===== config.mk =====
export PLATFORM = ihp-sg13g2
export DESIGN_NAME = seq_det_ctrl_flat
export DESIGN_NICKNAME = d
export VERILOG_FILES = /design/src/rtl/seq_det_ctrl_if.sv /design/src/rtl/seq_det_ctrl.sv /design/src/flat_wrapper.sv
export SDC_FILE = /design/constraint.sdc
export NUM_CORES = 1
export LEC_CHECK = 0
export BUFFER_PORTS_ARGS = -buffer_cell sg13g2_buf_2
export CAP_MARGIN = 25
export CORE_MARGIN = 20
export CORE_UTILIZATION = 45
export DETAILED_ROUTE_END_ITERATION = 7
export HOLD_SLACK_MARGIN = 0.06
export PLACE_DENSITY = 0.66
export SLEW_MARGIN = 40
export SYNTH_ARGS = -nofsm -noshare
export SYNTH_HDL_FRONTEND = slang
export SYNTH_SLANG_ARGS = --single-unit

===== constraint.sdc =====
create_clock -name clk -period 1.4 [get_ports clk]
set_input_delay 0.28 -clock clk [delete_from_list [all_inputs] [get_ports clk]]
set_output_delay 0.28 -clock clk [all_outputs]
set_load 0.1 [all_outputs]

===== src/rtl/seq_det_ctrl_if.sv =====
// Host/config and word-stream bundle for seq_det_ctrl.
// SEQ_DET_ABORT_EN adds the abort signal to the bundle.
interface seq_det_ctrl_if #(
    parameter int unsigned DW = 8,
    parameter int unsigned PW = 5,
    parameter int unsigned CW = 8
);
    logic          cfg_we;
    logic [PW-1:0] cfg_pattern;
    logic          cfg_ovl;
    logic [CW-1:0] cfg_thresh;
    logic          in_valid;
    logic [DW-1:0] in_data;
    logic          in_ready;
    logic          busy;
    logic          det_pulse;
    logic [CW-1:0] match_cnt;
    logic          thresh_hit;
`ifdef SEQ_DET_ABORT_EN
    logic          abort;
`endif

    modport master (
`ifdef SEQ_DET_ABORT_EN
        output abort,
`endif
        output cfg_we, cfg_pattern, cfg_ovl, cfg_thresh, in_valid, in_data,
        input  in_ready, busy, det_pulse, match_cnt, thresh_hit
    );

    modport slave (
`ifdef SEQ_DET_ABORT_EN
        input  abort,
`endif
        input  cfg_we, cfg_pattern, cfg_ovl, cfg_thresh, in_valid, in_data,
        output in_ready, busy, det_pulse, match_cnt, thresh_hit
    );
endinterface


===== src/rtl/seq_det_ctrl.sv =====
// Word-to-bit scheduler and pattern-match controller for a serial sequence detector.
// Optional feature: define SEQ_DET_ABORT_EN to enable the mid-word abort input.
module seq_det_ctrl #(
    parameter int unsigned   DW      = 8,
    parameter int unsigned   PW      = 5,
    parameter int unsigned   CW      = 8,
    parameter logic [PW-1:0] DEF_PAT = PW'(5'b10100)
) (
    input  logic           clk,
    input  logic           rst,
    seq_det_ctrl_if.slave  bus
);
    localparam int unsigned BIW = $clog2(DW);
    localparam int unsigned HCW = $clog2(PW + 1);
    localparam logic [BIW-1:0] LAST_IDX = BIW'(DW - 1);
    localparam logic [HCW-1:0] HC_FULL  = HCW'(PW);
    localparam logic [CW-1:0]  CNT_MAX  = '1;

    typedef enum logic {IDLE, SHIFT} state_e;

    state_e         state_q, state_d;
    logic [DW-1:0]  shreg_q, shreg_d;
    logic [BIW-1:0] bit_idx_q, bit_idx_d;
    logic [PW-1:0]  hist_q, hist_d;
    logic [HCW-1:0] hist_cnt_q, hist_cnt_d;
    logic [PW-1:0]  pat_q, pat_d;
    logic           ovl_q, ovl_d;
    logic [CW-1:0]  thresh_q, thresh_d;
    logic [CW-1:0]  match_cnt_q, match_cnt_d;
    logic           hit_q, hit_d;
    logic           det_q, det_d;

    logic           abort_c;
    logic           in_ready_c;
    logic           last_c;
    logic [PW-1:0]  hist_new_c;
    logic [HCW-1:0] hcnt_new_c;
    logic [CW-1:0]  cnt_inc_c;
    logic           match_c;

`ifdef SEQ_DET_ABORT_EN
    assign abort_c = bus.abort;
`else
    assign abort_c = 1'b0;
`endif

    // State register
    always_ff @(posedge clk) begin
        if (rst) begin
            state_q     <= IDLE;
            shreg_q     <= '0;
            bit_idx_q   <= '0;
            hist_q      <= '0;
            hist_cnt_q  <= '0;
            pat_q       <= DEF_PAT;
            ovl_q       <= 1'b1;
            thresh_q    <= '0;
            match_cnt_q <= '0;
            hit_q       <= 1'b0;
            det_q       <= 1'b0;
        end else begin
            state_q     <= state_d;
            shreg_q     <= shreg_d;
            bit_idx_q   <= bit_idx_d;
            hist_q      <= hist_d;
            hist_cnt_q  <= hist_cnt_d;
            pat_q       <= pat_d;
            ovl_q       <= ovl_d;
            thresh_q    <= thresh_d;
            match_cnt_q <= match_cnt_d;
            hit_q       <= hit_d;
            det_q       <= det_d;
        end
    end

    // Next-state, handshake and match evaluation
    always_comb begin
        state_d     = state_q;
        shreg_d     = shreg_q;
        bit_idx_d   = bit_idx_q;
        hist_d      = hist_q;
        hist_cnt_d  = hist_cnt_q;
        pat_d       = pat_q;
        ovl_d       = ovl_q;
        thresh_d    = thresh_q;
        match_cnt_d = match_cnt_q;
        hit_d       = hit_q;
        det_d       = 1'b0;
        in_ready_c  = 1'b0;
        match_c     = 1'b0;

        last_c     = (bit_idx_q == LAST_IDX);
        hist_new_c = PW'({hist_q, shreg_q[DW-1]});
        hcnt_new_c = (hist_cnt_q == HC_FULL) ? HC_FULL : hist_cnt_q + HCW'(1);
        cnt_inc_c  = (match_cnt_q == CNT_MAX) ? match_cnt_q : match_cnt_q + CW'(1);

        case (state_q)
            IDLE: begin
                in_ready_c = ~bus.cfg_we;
                if (bus.cfg_we) begin
                    pat_d       = bus.cfg_pattern;
                    ovl_d       = bus.cfg_ovl;
                    thresh_d    = bus.cfg_thresh;
                    hist_d      = '0;
                    hist_cnt_d  = '0;
                    match_cnt_d = '0;
                    hit_d       = 1'b0;
                end else if (bus.in_valid) begin
                    shreg_d   = bus.in_data;
                    bit_idx_d = '0;
                    state_d   = SHIFT;
                end
            end
            SHIFT: begin
                // Withhold ready during abort so a word is never accepted and dropped
                in_ready_c = last_c & ~abort_c;
                if (abort_c) begin
                    state_d    = IDLE;
                    hist_d     = '0;
                    hist_cnt_d = '0;
                end else begin
                    hist_d     = hist_new_c;
                    hist_cnt_d = hcnt_new_c;
                    match_c    = (hist_new_c == pat_q) && (hcnt_new_c == HC_FULL);
                    if (match_c) begin
                        det_d       = 1'b1;
                        match_cnt_d = cnt_inc_c;
                        if ((thresh_q != '0) && (cnt_inc_c == thresh_q)) begin
                            hit_d = 1'b1;
                        end
                        if (!ovl_q) begin
                            hist_cnt_d = '0;
                        end
                    end
                    if (last_c) begin
                        if (bus.in_valid) begin
                            shreg_d   = bus.in_data;
                            bit_idx_d = '0;
                        end else begin
                            state_d = IDLE;
                        end
                    end else begin
                        shreg_d   = shreg_q << 1;
                        bit_idx_d = bit_idx_q + BIW'(1);
                    end
                end
            end
            default: state_d = IDLE;
        endcase
    end

    assign bus.in_ready   = in_ready_c;
    assign bus.busy       = (state_q == SHIFT);
    assign bus.det_pulse  = det_q;
    assign bus.match_cnt  = match_cnt_q;
    assign bus.thresh_hit = hit_q;

endmodule


===== src/flat_wrapper.sv =====
// flat-port wrapper written by rule: the top's interface ports become plain ports
module seq_det_ctrl_flat 
#(
    parameter int unsigned   DW      = 8,
    parameter int unsigned   PW      = 5,
    parameter int unsigned   CW      = 8,
    parameter logic [PW-1:0] DEF_PAT = PW'(5'b10100)
)
  (clk, rst, bus_cfg_we, bus_cfg_pattern, bus_cfg_ovl, bus_cfg_thresh, bus_in_valid, bus_in_data, bus_in_ready, bus_busy, bus_det_pulse, bus_match_cnt, bus_thresh_hit);
  seq_det_ctrl_if #(.DW(DW), .PW(PW), .CW(CW)) bus_i ();
  input  logic clk;
  input  logic rst;
  input wire logic [$bits(bus_i.cfg_we)-1:0] bus_cfg_we;
  input wire logic [$bits(bus_i.cfg_pattern)-1:0] bus_cfg_pattern;
  input wire logic [$bits(bus_i.cfg_ovl)-1:0] bus_cfg_ovl;
  input wire logic [$bits(bus_i.cfg_thresh)-1:0] bus_cfg_thresh;
  input wire logic [$bits(bus_i.in_valid)-1:0] bus_in_valid;
  input wire logic [$bits(bus_i.in_data)-1:0] bus_in_data;
  output wire logic [$bits(bus_i.in_ready)-1:0] bus_in_ready;
  output wire logic [$bits(bus_i.busy)-1:0] bus_busy;
  output wire logic [$bits(bus_i.det_pulse)-1:0] bus_det_pulse;
  output wire logic [$bits(bus_i.match_cnt)-1:0] bus_match_cnt;
  output wire logic [$bits(bus_i.thresh_hit)-1:0] bus_thresh_hit;
  assign bus_i.cfg_we = bus_cfg_we;
  assign bus_i.cfg_pattern = bus_cfg_pattern;
  assign bus_i.cfg_ovl = bus_cfg_ovl;
  assign bus_i.cfg_thresh = bus_cfg_thresh;
  assign bus_i.in_valid = bus_in_valid;
  assign bus_i.in_data = bus_in_data;
  assign bus_in_ready = bus_i.in_ready;
  assign bus_busy = bus_i.busy;
  assign bus_det_pulse = bus_i.det_pulse;
  assign bus_match_cnt = bus_i.match_cnt;
  assign bus_thresh_hit = bus_i.thresh_hit;
  seq_det_ctrl #(.DW(DW), .PW(PW), .CW(CW), .DEF_PAT(DEF_PAT)) u_core (.clk(clk), .rst(rst), .bus(bus_i));
endmodule

## After elaboration in Yosys (flattened, before gate mapping)

Index checks and enable logic that the tools add are counted.

- Register bits after elaboration: 43
- Input bits: 26
- Output and inout bits: 12
- Word-level logic and storage cells: 62

- Add/sub/neg operators: 3
- Eq/ne operators: 10
- Muxes and demuxes: 29
- Bitwise operators: 2
- Reduce and logical (&&, ||, !) cells: 7

Operators by type and width:

| operator | number |
|---|---|
| 8-bit two-way mux | 6 |
| 8-bit case mux with 2 select lines | 2 |
| 3-bit two-way mux | 7 |
| 3-bit case mux with 2 select lines | 2 |
| 3-bit == test, second input constant | 3 |
| 8-bit by 1-bit adder with 8-bit output, second input constant | 1 |
| 8-bit == test | 1 |
| 8-bit == test, second input constant | 1 |
| 2-bit != test, second input constant | 4 |
| 4-bit case mux with 2 select lines | 1 |
| 8-bit nonzero test | 1 |
| 1-bit two-way mux | 7 |
| 3-bit by 1-bit adder with 3-bit output, second input constant | 2 |
| 1-bit case mux with 2 select lines | 3 |
| 5-bit == test | 1 |
| 4-bit two-way mux | 1 |
| 2-bit AND reduction | 2 |
| 3-bit AND reduction | 1 |
| 1-bit logical AND | 2 |
| 1-bit NOT | 2 |
| 2-bit OR reduction | 1 |

## Longest topological paths before layout

Gate-level depths: netlist of run 1.

- Word-level depth: 7
- Gate-level depth with buffers: 8
- Mapped depth without buffers: 6

## Worst setup path before layout of run 1

No wires, ideal clock.

- Path kind: register to output
- Start point: register u_core.state_q, in the netlist u_core.bus.busy
- End point: output bus_in_ready
- Arrival: 1435 ps
- Required time: 1120 ps
- Slack: -315 ps
- Cell stages (with the launch flop): 4
- Buffers on the path: 0
- Cells stage by stage: dfrbpq_1 > inv_1 > a21oi_1 > nor2_1

- Cells in the longest elaborated chain, start to end: 2

Ends and longest elaborated chain:

| what | RTL line | source |
|---|---|---|
| start, declared | seq_det_ctrl.sv:21 | `state_e state_q, state_d;` |
| start signal, assigned | seq_det_ctrl.sv:62 | `state_q <= state_d;` |
| 1-bit NOT (no source line) | - |  |
| 1-bit case mux with 2 select lines (*) | seq_det_ctrl.sv:97 | `case (state_q)` |
| end, declared | flat_wrapper.sv:19 | `output wire logic [$bits(bus_i.in_ready)-1:0] bus_in_ready;` |

Every way passes the cells marked *; elsewhere a longest branch is shown, timed or not.

## Worst setup path after layout of run 1

Same ends and word-level chain as after synthesis.

==> key figures, run 1 <==
Status
  • Outcome: finished, final reports clean

Routing
  • Metal3 WL: 3.928 mm
  • Post-route antenna net violation count: 0
  • DR pass1 iterations: 4
  • DR WL Metal4: 92 um
  • Final wirelength: 7.953 mm
  • Vias: 2042
  • Initial DRC Count: 88
  • Wire per inst: 20.71 um
  • DR DRC count: 0
  • Wl on Metal2: 3.932 mm
  • DR vias/cell: 5.318

STA
  • Endpoints failing hold: 0
  • Clk_skew: 8.295 ps
  • RSZ-0062 raised after global routing: false
  • Setup TNS: 0 ps
  • Max Freq: 774.1 MHz
  • Actual slew at the worst max-slew pin: 218.5 ps
  • Final Max Tran Viols: 0
  • Final setup violation count: 0
  • Hold_ws: 201.8 ps
  • Max-slew headroom at the worst pin: 0.9129
  • Final period utilization: 0.9227
  • Pins over their fanout limit: 0
  • Post-route minimum period: 1292 ps

CTS
  • Root buffer cell: buf_4
  • CTS Sinks: 43
  • Clock transition at the registers of the reported paths: 50 ps
  • CTS Buffer Depth: 2
  • CTS Buf Count: 9
  • Cts repair resizes: 0
  • H-tree lvl count: 3
  • CTS tree: built
  • Number of hold buffers added after CTS: 0
  • Clock Latency Late Sink: 240 ps
  • Setup bufs post-CTS: 0

Setup path
  • CP Class: reg -> out
  • Arr. time, crit path: 1010 ps
  • Startpoint type of the worst setup path: flip-flop
  • Crit end category: output port
  • Reg2Reg Depth: 6
  • CP required: 1120 ps
  • CP Max Fanout: 7
  • Flop2flop setup slack: 180 ps

Floorplan
  • Die area: 0.01936 sq mm
  • Std-Cell Core Area: 0.009344 sq mm
  • Tap Count: 0
  • Die H: 139.1 um
  • Chip width: 139.1 um
  • Std-Cell Rows: 25
  • # IOs: 38
  • Initial core utilization: 0.4734

Global routing
  • Largest net degree at the start of global routing: 9
  • GRT Util Overall: 0.05878
  • Vias in the first global route: 2229
  • Grt total ovfl: 0
  • Initial antenna violation count: 0
  • First-pass GRT wire length: 12.87 mm

Placed design
  • IO Port Bufs: 37
  • HPWL Detailed: 6.194 mm
  • Final GP Congestion: 0.4994

Logic synthesis
  • Syn avg cell area: 15.97 sq um
  • Top FF cell, synth: dfrbpq_1
  • Post-synthesis cell count: 277
  • Mux share of post-synthesis cell area: 0.06153
  • Netlist cell types: 31
  • XOR/XNOR Fraction of Synth Area: 0.03282
  • FF+latch count, synth: 43
  • Sequential area share after synthesis: 0.4762
  • Post-synthesis compound-gate area fraction: 0.1169
  • YS warnings: 1
  • Largest family of logic cells by synthesized area: simple AND/OR/NAND/NOR gates
  • Syn Std Cell Area: 0.004424 sq mm
  • Simple-gate share of the synthesized area: 0.2617

Job
  • Number of max-cap violations: 0

Hold path
  • Hold depth: 2
  • Tightest Hold Check Type: in -> reg

Power
  • Pleak: 270.8 nW
  • Power Total: 2.528 mW
  • VDD IR-drop max: 0.009734 V
  • Power Density: 475.0 mW/mm^2

Finish
  • Fraction of layout cells with a size suffix above 1: 0.1719
  • Filler instances: 538
  • Final core utilization: 0.5695
  • Final #Nets: 405
  • Area delta synth->final: 20.30%
  • # diodes: 0
## critical path: stages (launching register included)
cell and delay (ps):
dfrbpq_2 200, buf_1 150, inv_2 100, a21oi_1 130, nor2_2 100, buf_16 100
## synthesized netlist by cell type, types with 2 or more instances
library cell   n  area share
nand3_1       12       0.025
nand2_1       42       0.069
inv_1          6      0.0074
and4_1         4       0.013
xor2_1         6       0.020
nand4_1        3      0.0074
nor2_1        27       0.044
o21ai_1        8       0.016
dfrbpq_1      43        0.48
a221oi_1       3      0.0098
buf_8          4       0.021
buf_1         10       0.016
buf_2          2      0.0041
or2_1          4      0.0082
a21oi_1       34       0.070
and2_1         2      0.0041
nor2b_1        5       0.010
and3_1         5       0.014
nand3b_1       2      0.0057
nand2b_1       8       0.016
nor3_1        14       0.029
mux2_1        15       0.062
a22oi_1        5       0.012
xnor2_1        4       0.013
a21o_1         3      0.0086
## metrics by stage
stage / setup WS [ps] / instance area (sq um) / std cells
after floorplan: 14.02 / 4748 / 319
after global placement: 220.1 / 5147 / 368
after detailed placement: 193.5 / 5147 / 368
after CTS: 25.61 / 5320 / 384
after global routing: 18.26 / 5322 / 384
final: 108.2 / 5322 / 384
## layout make-up
cell class / instances / area [sq um] / area share
inverter: 6 / 34.47 / 0.006478
sequential: 43 / 2123 / 0.3989
clock buffer: 11 / 145.2 / 0.02728
timing repair buffer: 65 / 584.2 / 0.1098
multi-input combinational: 211 / 2096 / 0.3938
clock inverter: 5 / 27.22 / 0.005114
tie: 43 / 312.1 / 0.05864
## sequential cells by signal, summed over array words and instances, names as in the netlist
signal,count
u_core.bit_idx_q,3
u_core.pat_q,5
u_core.hist_q,4
u_core.bus.match_cnt,8
u_core.bus.thresh_hit,1
u_core.thresh_q,8
u_core.shreg_q,8
u_core.hist_cnt_q,3
u_core.bus.busy,1
u_core.ovl_q,1
u_core.bus.det_pulse,1
## worst paths after layout
kind,from,to
worst min-delay path,rst,u_core.bus.match_cnt[7]$_SDFFE_PP0P_
worst max-delay path,u_core.bus.busy$_SDFF_PP0_,bus_in_ready
worst min register to register,u_core.bus.thresh_hit$_SDFFE_PP0P_,u_core.bus.thresh_hit$_SDFFE_PP0P_
worst max register to register,u_core.bus.match_cnt[2]$_SDFFE_PP0P_,u_core.bus.thresh_hit$_SDFFE_PP0P_
## cell usage in the layout (no fill, tap or decap), types with 2 or more instances in the layout
cell,netlist,final
xnor2_1,4,4
nor2_2,1,2
a22oi_1,5,5
nor2b_1,5,5
nand3_1,12,12
nand4_1,3,3
nand3b_1,2,2
and3_1,5,5
and4_1,4,4
a221oi_1,3,3
dfrbpq_2,0,9
a21oi_1,34,34
buf_2,2,41
a21o_1,3,3
buf_4,0,9
o21ai_1,8,8
dfrbpq_1,43,34
and2_1,2,2
xor2_1,6,6
tiehi,1,43
or2_1,4,4
mux2_1,15,15
nand2_1,42,42
buf_1,10,25
nand2b_1,8,8
inv_1,6,10
nor2_1,27,26
nor3_1,14,14
## logic make-up (layout without fill, tap and decap cells)
| logic type | Yosys count | in the layout |
|---|---|---|
| simple gates | 133 | 133 |
| compound gates | 53 | 53 |
| flops | 43 | 43 |
| buf+inv | 22 | 87 |
| mux | 15 | 15 |
| xor+xnor | 10 | 10 |
| other cells | 1 | 43 |
## metal layers
metal,GRT usage,part of all wire,vias to the layer above
Metal5,0,0,-
Metal4,0,0.012,0
Metal3,0.1025,0.49,18
Metal1,-,-,1150
Metal2,0.1364,0.49,874
## where the power goes
| part | switching, mW | internal (mW) |
|---|---|---|
| registers | 0.0256 | 1.71 |
| logic | 0.129 | 0.107 |
| clock network | 0.289 | 0.263 |
| total | 0.443 | 2.08 |
Power figures use the tool's default switching activity.
==> run 2, diff against run 1 <==
--- a/config.mk
+++ b/config.mk
@@ -5,13 +5,14 @@
 export SDC_FILE = /design/constraint.sdc
 export NUM_CORES = 1
 export LEC_CHECK = 0
+export ABC_AREA = 1
 export BUFFER_PORTS_ARGS = -buffer_cell sg13g2_buf_2
 export CAP_MARGIN = 25
 export CORE_MARGIN = 20
 export CORE_UTILIZATION = 45
 export DETAILED_ROUTE_END_ITERATION = 7
 export HOLD_SLACK_MARGIN = 0.06
-export PLACE_DENSITY = 0.66
+export PLACE_DENSITY = 0.67
 export SLEW_MARGIN = 40
 export SYNTH_ARGS = -nofsm -noshare
 export SYNTH_HDL_FRONTEND = slang
==> key figures, run 2 <==
Setup path
  • Arr. time, crit path: 1430 ps
  • Worst setup path startpoint: u_core.bus.match_cnt[0]$_SDFFE_PP0P_
  • Reg2Reg Depth: 11
  • Slowest cell on crit path: dfrbpq_2
  • Startpoint type of the worst setup path: flip-flop
  • FF-to-FF End: u_core.bus.thresh_hit$_SDFFE_PP0P_
  • Crit path cell chain: nand3_1 -> nor3_2 -> nand4_1 -> buf_2 -> nand2_1 -> nand2_1 -> nand2_1 -> nand2_2 -> nor2_2 -> nand2_2 -> a21oi_2
  • CP required: 1510 ps
  • Crit end category: flip-flop
  • Most frequent cell on the critical path: nand2_1
  • RR Startpoint: u_core.bus.match_cnt[0]$_SDFFE_PP0P_
  • CP Max Fanout: 7
  • CP endpoint: u_core.bus.thresh_hit$_SDFFE_PP0P_
  • Flop2flop setup slack: 80 ps
  • CP Class: reg -> reg
  • CP peak stage delay: 230 ps

Logic synthesis
  • Most numerous cell in the Yosys netlist: dfrbpq_1
  • Synth top area share: 0.5099
  • Post-synthesis cell count: 272
  • Top post-synthesis cells by area: dfrbpq_1 (51%), a21oi_1 (9.2%), o21ai_1 (6.6%)
  • Synth area leader: dfrbpq_1
  • Top FF cell, synth: dfrbpq_1
  • FF+latch count, synth: 43
  • YS warnings: 1
  • Commonest cells post-synth: dfrbpq_1 (43), a21oi_1 (42), nand2_1 (31)
  • Syn avg cell area: 15.19 sq um
  • Syn Std Cell Area: 0.004131 sq mm
  • Netlist cell types: 28
  • Sequential area share after synthesis: 0.5099

CTS
  • CTS Buffer Depth: 2
  • Clock Latency Late Sink: 230 ps
  • Setup bufs post-CTS: 0
  • CTS Sinks: 43
  • H-tree lvl count: 3
  • CTS tree: built
  • Clock transition at the registers of the reported paths: 40 ps
  • CTS Buf Count: 9
  • Root buffer cell: buf_4

Routing
  • DR vias/cell: 5.372
  • Vias: 2009
  • Initial DRC Count: 117
  • Wire per inst: 20.29 um
  • Post-route antenna net violation count: 0
  • DR pass1 iterations: 4
  • DR DRC count: 0
  • Final wirelength: 7.588 mm

Finish
  • Most frequent cells in the layout: tiehi (43), a21oi_1 (42), buf_2 (37), dfrbpq_1 (37), nand2_1 (31)
  • Final core utilization: 0.5808
  • Non-filler cells, final: 374
  • Fraction of layout cells with a size suffix above 1: 0.1952
  • Area delta synth->final: 21.83%
  • # diodes: 0
  • Final #Nets: 395
  • Most common cell after layout, fill and taps aside: tiehi

Placed design
  • IO Port Bufs: 37
  • Final GP Congestion: 0.4793
  • # placed instances: 358
  • HPWL Detailed: 6.086 mm

Power
  • Power Total: 2.560 mW
  • Pleak: 247.9 nW
  • Power Density: 508.7 mW/mm^2
  • VDD IR-drop max: 0.002670 V

STA
  • Max Freq: 758.5 MHz
  • Post-route minimum period: 1318 ps
  • Final setup violation count: 0
  • Pins over their fanout limit: 0
  • Final Max Tran Viols: 0
  • Final period utilization: 0.9417
  • Setup TNS: 0 ps
  • RSZ-0062 raised after global routing: true
  • Clk_skew: 10.69 ps
  • Endpoints failing hold: 0
  • Max-slew headroom at the worst pin: 0.8791
  • Actual slew at the worst max-slew pin: 303.2 ps

Status
  • Outcome: finished, final reports clean

Global routing
  • Vias in the first global route: 2017
  • Initial antenna violation count: 0
  • Grt total ovfl: 0
  • GRT Util Overall: 0.06007
  • First-pass GRT wire length: 12.07 mm
  • Largest net degree at the start of global routing: 9

Floorplan
  • Die H: 135.8 um
  • # IOs: 38
  • Chip width: 135.8 um
  • Std-Cell Core Area: 0.008666 sq mm
  • Die area: 0.01845 sq mm
  • Tap Count: 0
  • Std-Cell Rows: 24
  • Initial core utilization: 0.4768

Job
  • Number of max-cap violations: 0

Hold path
  • Tightest Hold Check Type: in -> reg
==> run 2: changes by cell type after synthesis, moves of 6 or more <==
cell	delta
mux2_1	-15
inv_1	+19
a21oi_1	+8
nand2_2	+7
nor3_1	-10
nand2_1	-11
o21ai_1	+22
nor2_1	-6
==> run 2: kinds of logic after synthesis <==
group | after synthesis | synth area share
AOI/OAI and AO/OA | 79 | 0.1774
xor gates and xnor gates | 8 | 0.02811
other | 1 | 0.001757
DFF | 43 | 0.5099
buffers and inverters | 39 | 0.06281
and+or+nand+nor | 102 | 0.2200
==> run 2: report_power, final <==
part           switching (mW)  internal [mW]  total, mW
clock network           0.283          0.263      0.546
logic                   0.155         0.0948      0.250
registers              0.0301           1.73       1.76
==> run 2: per-layer routing <==
metal	GRT usage	routed length, um	vias to the layer above
Metal1	-	-	1101
Metal2	0.1612	4333	874
Metal5	0	0	-
Metal3	0.08739	3077	34
Metal4	0.001038	176	0
==> run 2: worst max-delay path, delay by kind of cell (launching register included) <==
kind	cells	cell delay, ps
and+or+nand+nor	9	780
DFF	1	230
buffers and inverters	1	150
AOI/OAI and AO/OA	1	50
==> run 2: how the worst min path moves through the flow <==
stage,start,to,slack [ps],cells past startpoint
2_1_floorplan,u_core.pat_q[0]$_SDFFE_PP0P_,u_core.pat_q[0]$_SDFFE_PP0P_,270,2
3_3_place_gp,u_core.pat_q[0]$_SDFFE_PP0P_,u_core.pat_q[0]$_SDFFE_PP0P_,290,2
3_5_place_dp,u_core.pat_q[3]$_SDFFE_PP0P_,u_core.pat_q[3]$_SDFFE_PP0P_,300,2
4_1_cts,rst,u_core.bus.thresh_hit$_SDFFE_PP0P_,210,2
5_1_grt,rst,u_core.bus.thresh_hit$_SDFFE_PP0P_,200,2
6_report,rst,u_core.bus.thresh_hit$_SDFFE_PP0P_,220,2
==> run 2: area by class of cell <==
cell class	count	area (sq um)
repair buffers	55	504.4
clock buffers	11	145.2
multi-input cells	189	1765
inverters	28	161.5
tie cells	43	312.1
flip-flops and latches	43	2117
clock inverters	5	27.22
fillers	497	3632
==> run 2: stage by stage <==
| step | hold slack, ps | cell area [sq um] | setup slack (ps) |
|---|---|---|---|
| finish | 215.6 | 5033 | 81.63 |
| CTS | 206.3 | 5028 | 51.27 |
| floorplan | 273.7 | 4451 | -8.796 |
| detailed placement | 295.6 | 4855 | 83.73 |
| global route | 203.0 | 5033 | -36.78 |
| global placement | 293.8 | 4855 | 148.7 |
==> run 2: repair_timing <==
| action | CTS | global route |
|---|---|---|
| setup endpoints to repair | 0 | 2 |
| hold endpoints to repair | 0 | 0 |
| resized for setup | 0 | 2 |
| hold buffers | 0 | 0 |
==> run 3, diff against run 2 <==
--- a/config.mk
+++ b/config.mk
@@ -8,11 +8,14 @@
 export ABC_AREA = 1
 export BUFFER_PORTS_ARGS = -buffer_cell sg13g2_buf_2
 export CAP_MARGIN = 25
+export CELL_PAD_IN_SITES_DETAIL_PLACEMENT = 2
+export CELL_PAD_IN_SITES_GLOBAL_PLACEMENT = 2
 export CORE_MARGIN = 20
-export CORE_UTILIZATION = 45
+export CORE_UTILIZATION = 37
 export DETAILED_ROUTE_END_ITERATION = 7
+export GPL_TIMING_DRIVEN = 0
 export HOLD_SLACK_MARGIN = 0.06
-export PLACE_DENSITY = 0.67
+export PLACE_DENSITY_LB_ADDON = 0.1
 export SLEW_MARGIN = 40
 export SYNTH_ARGS = -nofsm -noshare
 export SYNTH_HDL_FRONTEND = slang
==> key figures, run 3 (same netlist as run 2, synthesis figures left out) <==
STA
  • Final period utilization: 0.9778
  • Post-route minimum period: 1369 ps
  • Endpoints failing hold: 0
  • Pins over their fanout limit: 0
  • Clk_skew: 9.783 ps
  • Final setup violation count: 0
  • Max Freq: 730.5 MHz
  • Final worst setup slack: 31.10 ps
  • Final Max Tran Viols: 0
  • RSZ-0062 raised after global routing: true
  • Max-slew headroom at the worst pin: 0.8864
  • Actual slew at the worst max-slew pin: 284.8 ps
  • Setup TNS: 0 ps

Floorplan
  • Die area: 0.02122 sq mm
  • # IOs: 38
  • Tap Count: 0
  • Std-Cell Core Area: 0.01073 sq mm
  • Initial core utilization: 0.3851
  • Die H: 145.7 um
  • Std-Cell Rows: 27
  • Chip width: 145.7 um

Setup path
  • CP Max Fanout: 3
  • FF-to-FF End: u_core.bus.thresh_hit$_SDFFE_PP0P_
  • Worst path bufs/invs: 4
  • CP peak stage delay: 210 ps
  • Startpoint type of the worst setup path: flip-flop
  • Arr. time, crit path: 1480 ps
  • Crit end category: flip-flop
  • CP Class: reg -> reg
  • Top cell family by delay on the critical path: simple AND/OR/NAND/NOR gates
  • Crit path cell chain: nand3_1 -> buf_1 -> buf_1 -> buf_1 -> buf_1 -> xnor2_1 -> nand3_1 -> nand2_1 -> nand2_2 -> nor2_2 -> nand2_2 -> a21oi_2
  • Slowest cell on crit path: dfrbpq_2
  • RR Startpoint: u_core.bus.match_cnt[2]$_SDFFE_PP0P_
  • Most frequent cell on the critical path: buf_1
  • CP required: 1510 ps
  • Reg2Reg Depth: 12
  • Flop2flop setup slack: 30 ps

Placed design
  • Pre-CTS setup slack: -546.0 ps
  • # placed instances: 363
  • IO Port Bufs: 37
  • Final GP Congestion: 0.4842
  • HPWL Detailed: 7.756 mm

Global routing
  • Initial antenna violation count: 0
  • Metal4 GRT Util: 0
  • Vias in the first global route: 2326
  • GRT Util Overall: 0.06791
  • GR peak layer: Metal2
  • Largest net degree at the start of global routing: 9
  • First-pass GRT wire length: 16.11 mm
  • Grt total ovfl: 0
  • Metal3 GRT Util: 0.09243
  • Metal2 usage: 0.1917

Routing
  • DR vias/cell: 5.452
  • Final wirelength: 10.54 mm
  • Vias: 2170
  • Post-route antenna net violation count: 0
  • DR DRC count: 0
  • Initial DRC Count: 93
  • DR pass1 iterations: 4
  • Wire per inst: 26.49 um

Finish
  • Non-filler cells, final: 398
  • Area delta synth->final: 28.19%
  • Final core utilization: 0.4937
  • Fraction of layout cells with a size suffix above 1: 0.2111
  • Most common cell after layout, fill and taps aside: tiehi
  • Final #Nets: 419
  • Most frequent cells in the layout: tiehi (43), a21oi_1 (41), buf_1 (38)
  • # diodes: 0

Hold path
  • Min-delay src: bus_cfg_pattern[2]
  • Hold depth: 3
  • Hold path endpoint: u_core.pat_q[2]$_SDFFE_PP1P_
  • Tightest Hold Check Type: in -> reg

CTS
  • CTS Sinks: 43
  • Number of hold buffers added after CTS: 0
  • CTS Buffer Depth: 2
  • Clock Latency Late Sink: 240 ps
  • Root buffer cell: buf_4
  • CTS tree: built
  • Clock transition at the registers of the reported paths: 50 ps
  • H-tree lvl count: 3
  • CTS Buf Count: 9

Power
  • VDD IR-drop max: 0.005699 V
  • Power Density: 498.6 mW/mm^2
  • Pleak: 349.6 nW

Job
  • Number of max-cap violations: 0

Status
  • Outcome: finished, final reports clean
[run 3: cell count changes in the layout (fill, tap and decap cells not counted), sizes merged]
| cell | delta |
|---|---|
| buf | +24 |
[run 3: timing repair]
action | in CTS | in global routing
resized for setup | 20 | 6
pin swaps | 2 | 6
setup endpoints to repair | 25 | 10
setup buffers | 12 | 12
[run 3: metal layers]
layer | vias up | wire, um
Metal1 | 1153 | -
Metal2 | 987 | 6350
Metal3 | 30 | 3992
Metal4 | 0 | 200
Metal5 | - | 0
[run 3: layout make-up]
| type | count | area, sq um |
|---|---|---|
| buffer | 8 | 65.32 |
| clock buffer | 11 | 145.2 |
| clock inverter | 5 | 27.22 |
| fill | 730 | 5432 |
| inverter | 28 | 168.7 |
| multi-input combinational | 189 | 1793 |
| sequential | 43 | 2117 |
| tie | 43 | 312.1 |
| timing repair buffer | 71 | 667.7 |
[run 3: how the worst max path moves through the flow]
stage | cells past startpoint | start | endpoint
after floorplan | 11 | u_core.bus.match_cnt[0]$_SDFFE_PP0P_ | u_core.bus.thresh_hit$_SDFFE_PP0P_
after global placement | 11 | u_core.bus.match_cnt[0]$_SDFFE_PP0P_ | u_core.bus.thresh_hit$_SDFFE_PP0P_
after detailed placement | 15 | u_core.bus.busy$_SDFF_PP0_ | u_core.shreg_q[1]$_SDFFE_PP0P_
after CTS | 12 | u_core.bus.match_cnt[1]$_SDFFE_PP0P_ | u_core.bus.thresh_hit$_SDFFE_PP0P_
after global routing | 10 | u_core.hist_cnt_q[1]$_SDFFE_PP0P_ | u_core.bus.thresh_hit$_SDFFE_PP0P_
final | 12 | u_core.bus.match_cnt[2]$_SDFFE_PP0P_ | u_core.bus.thresh_hit$_SDFFE_PP0P_
[run 3: power by group]
| group | internal (mW) | switching, mW | total, mW |
|---|---|---|---|
| combinational | 0.113 | 0.181 | 0.294 |
| sequential | 1.73 | 0.0334 | 1.77 |
| clock | 0.264 | 0.317 | 0.581 |
[run 3: worst reg2reg max path: cells and delay by family, from the launching register on]
| kind | cells | stage delay [ps] |
|---|---|---|
| AOI/OAI and AO/OA | 1 | 60 |
| buffers and inverters | 4 | 340 |
| DFF | 1 | 210 |
| xor gates and xnor gates | 1 | 140 |
| and+or+nand+nor | 6 | 490 |
[run 3: through the flow]
stage	power, mW	hold slack, ps	instance area (sq um)
global route	2.748	208.4	5296
global placement	2.022	285.7	4786
detailed placement	2.047	297.5	4873
floorplan	1.946	273.7	4451
finish	2.641	228.8	5296
CTS	2.661	217.4	5231
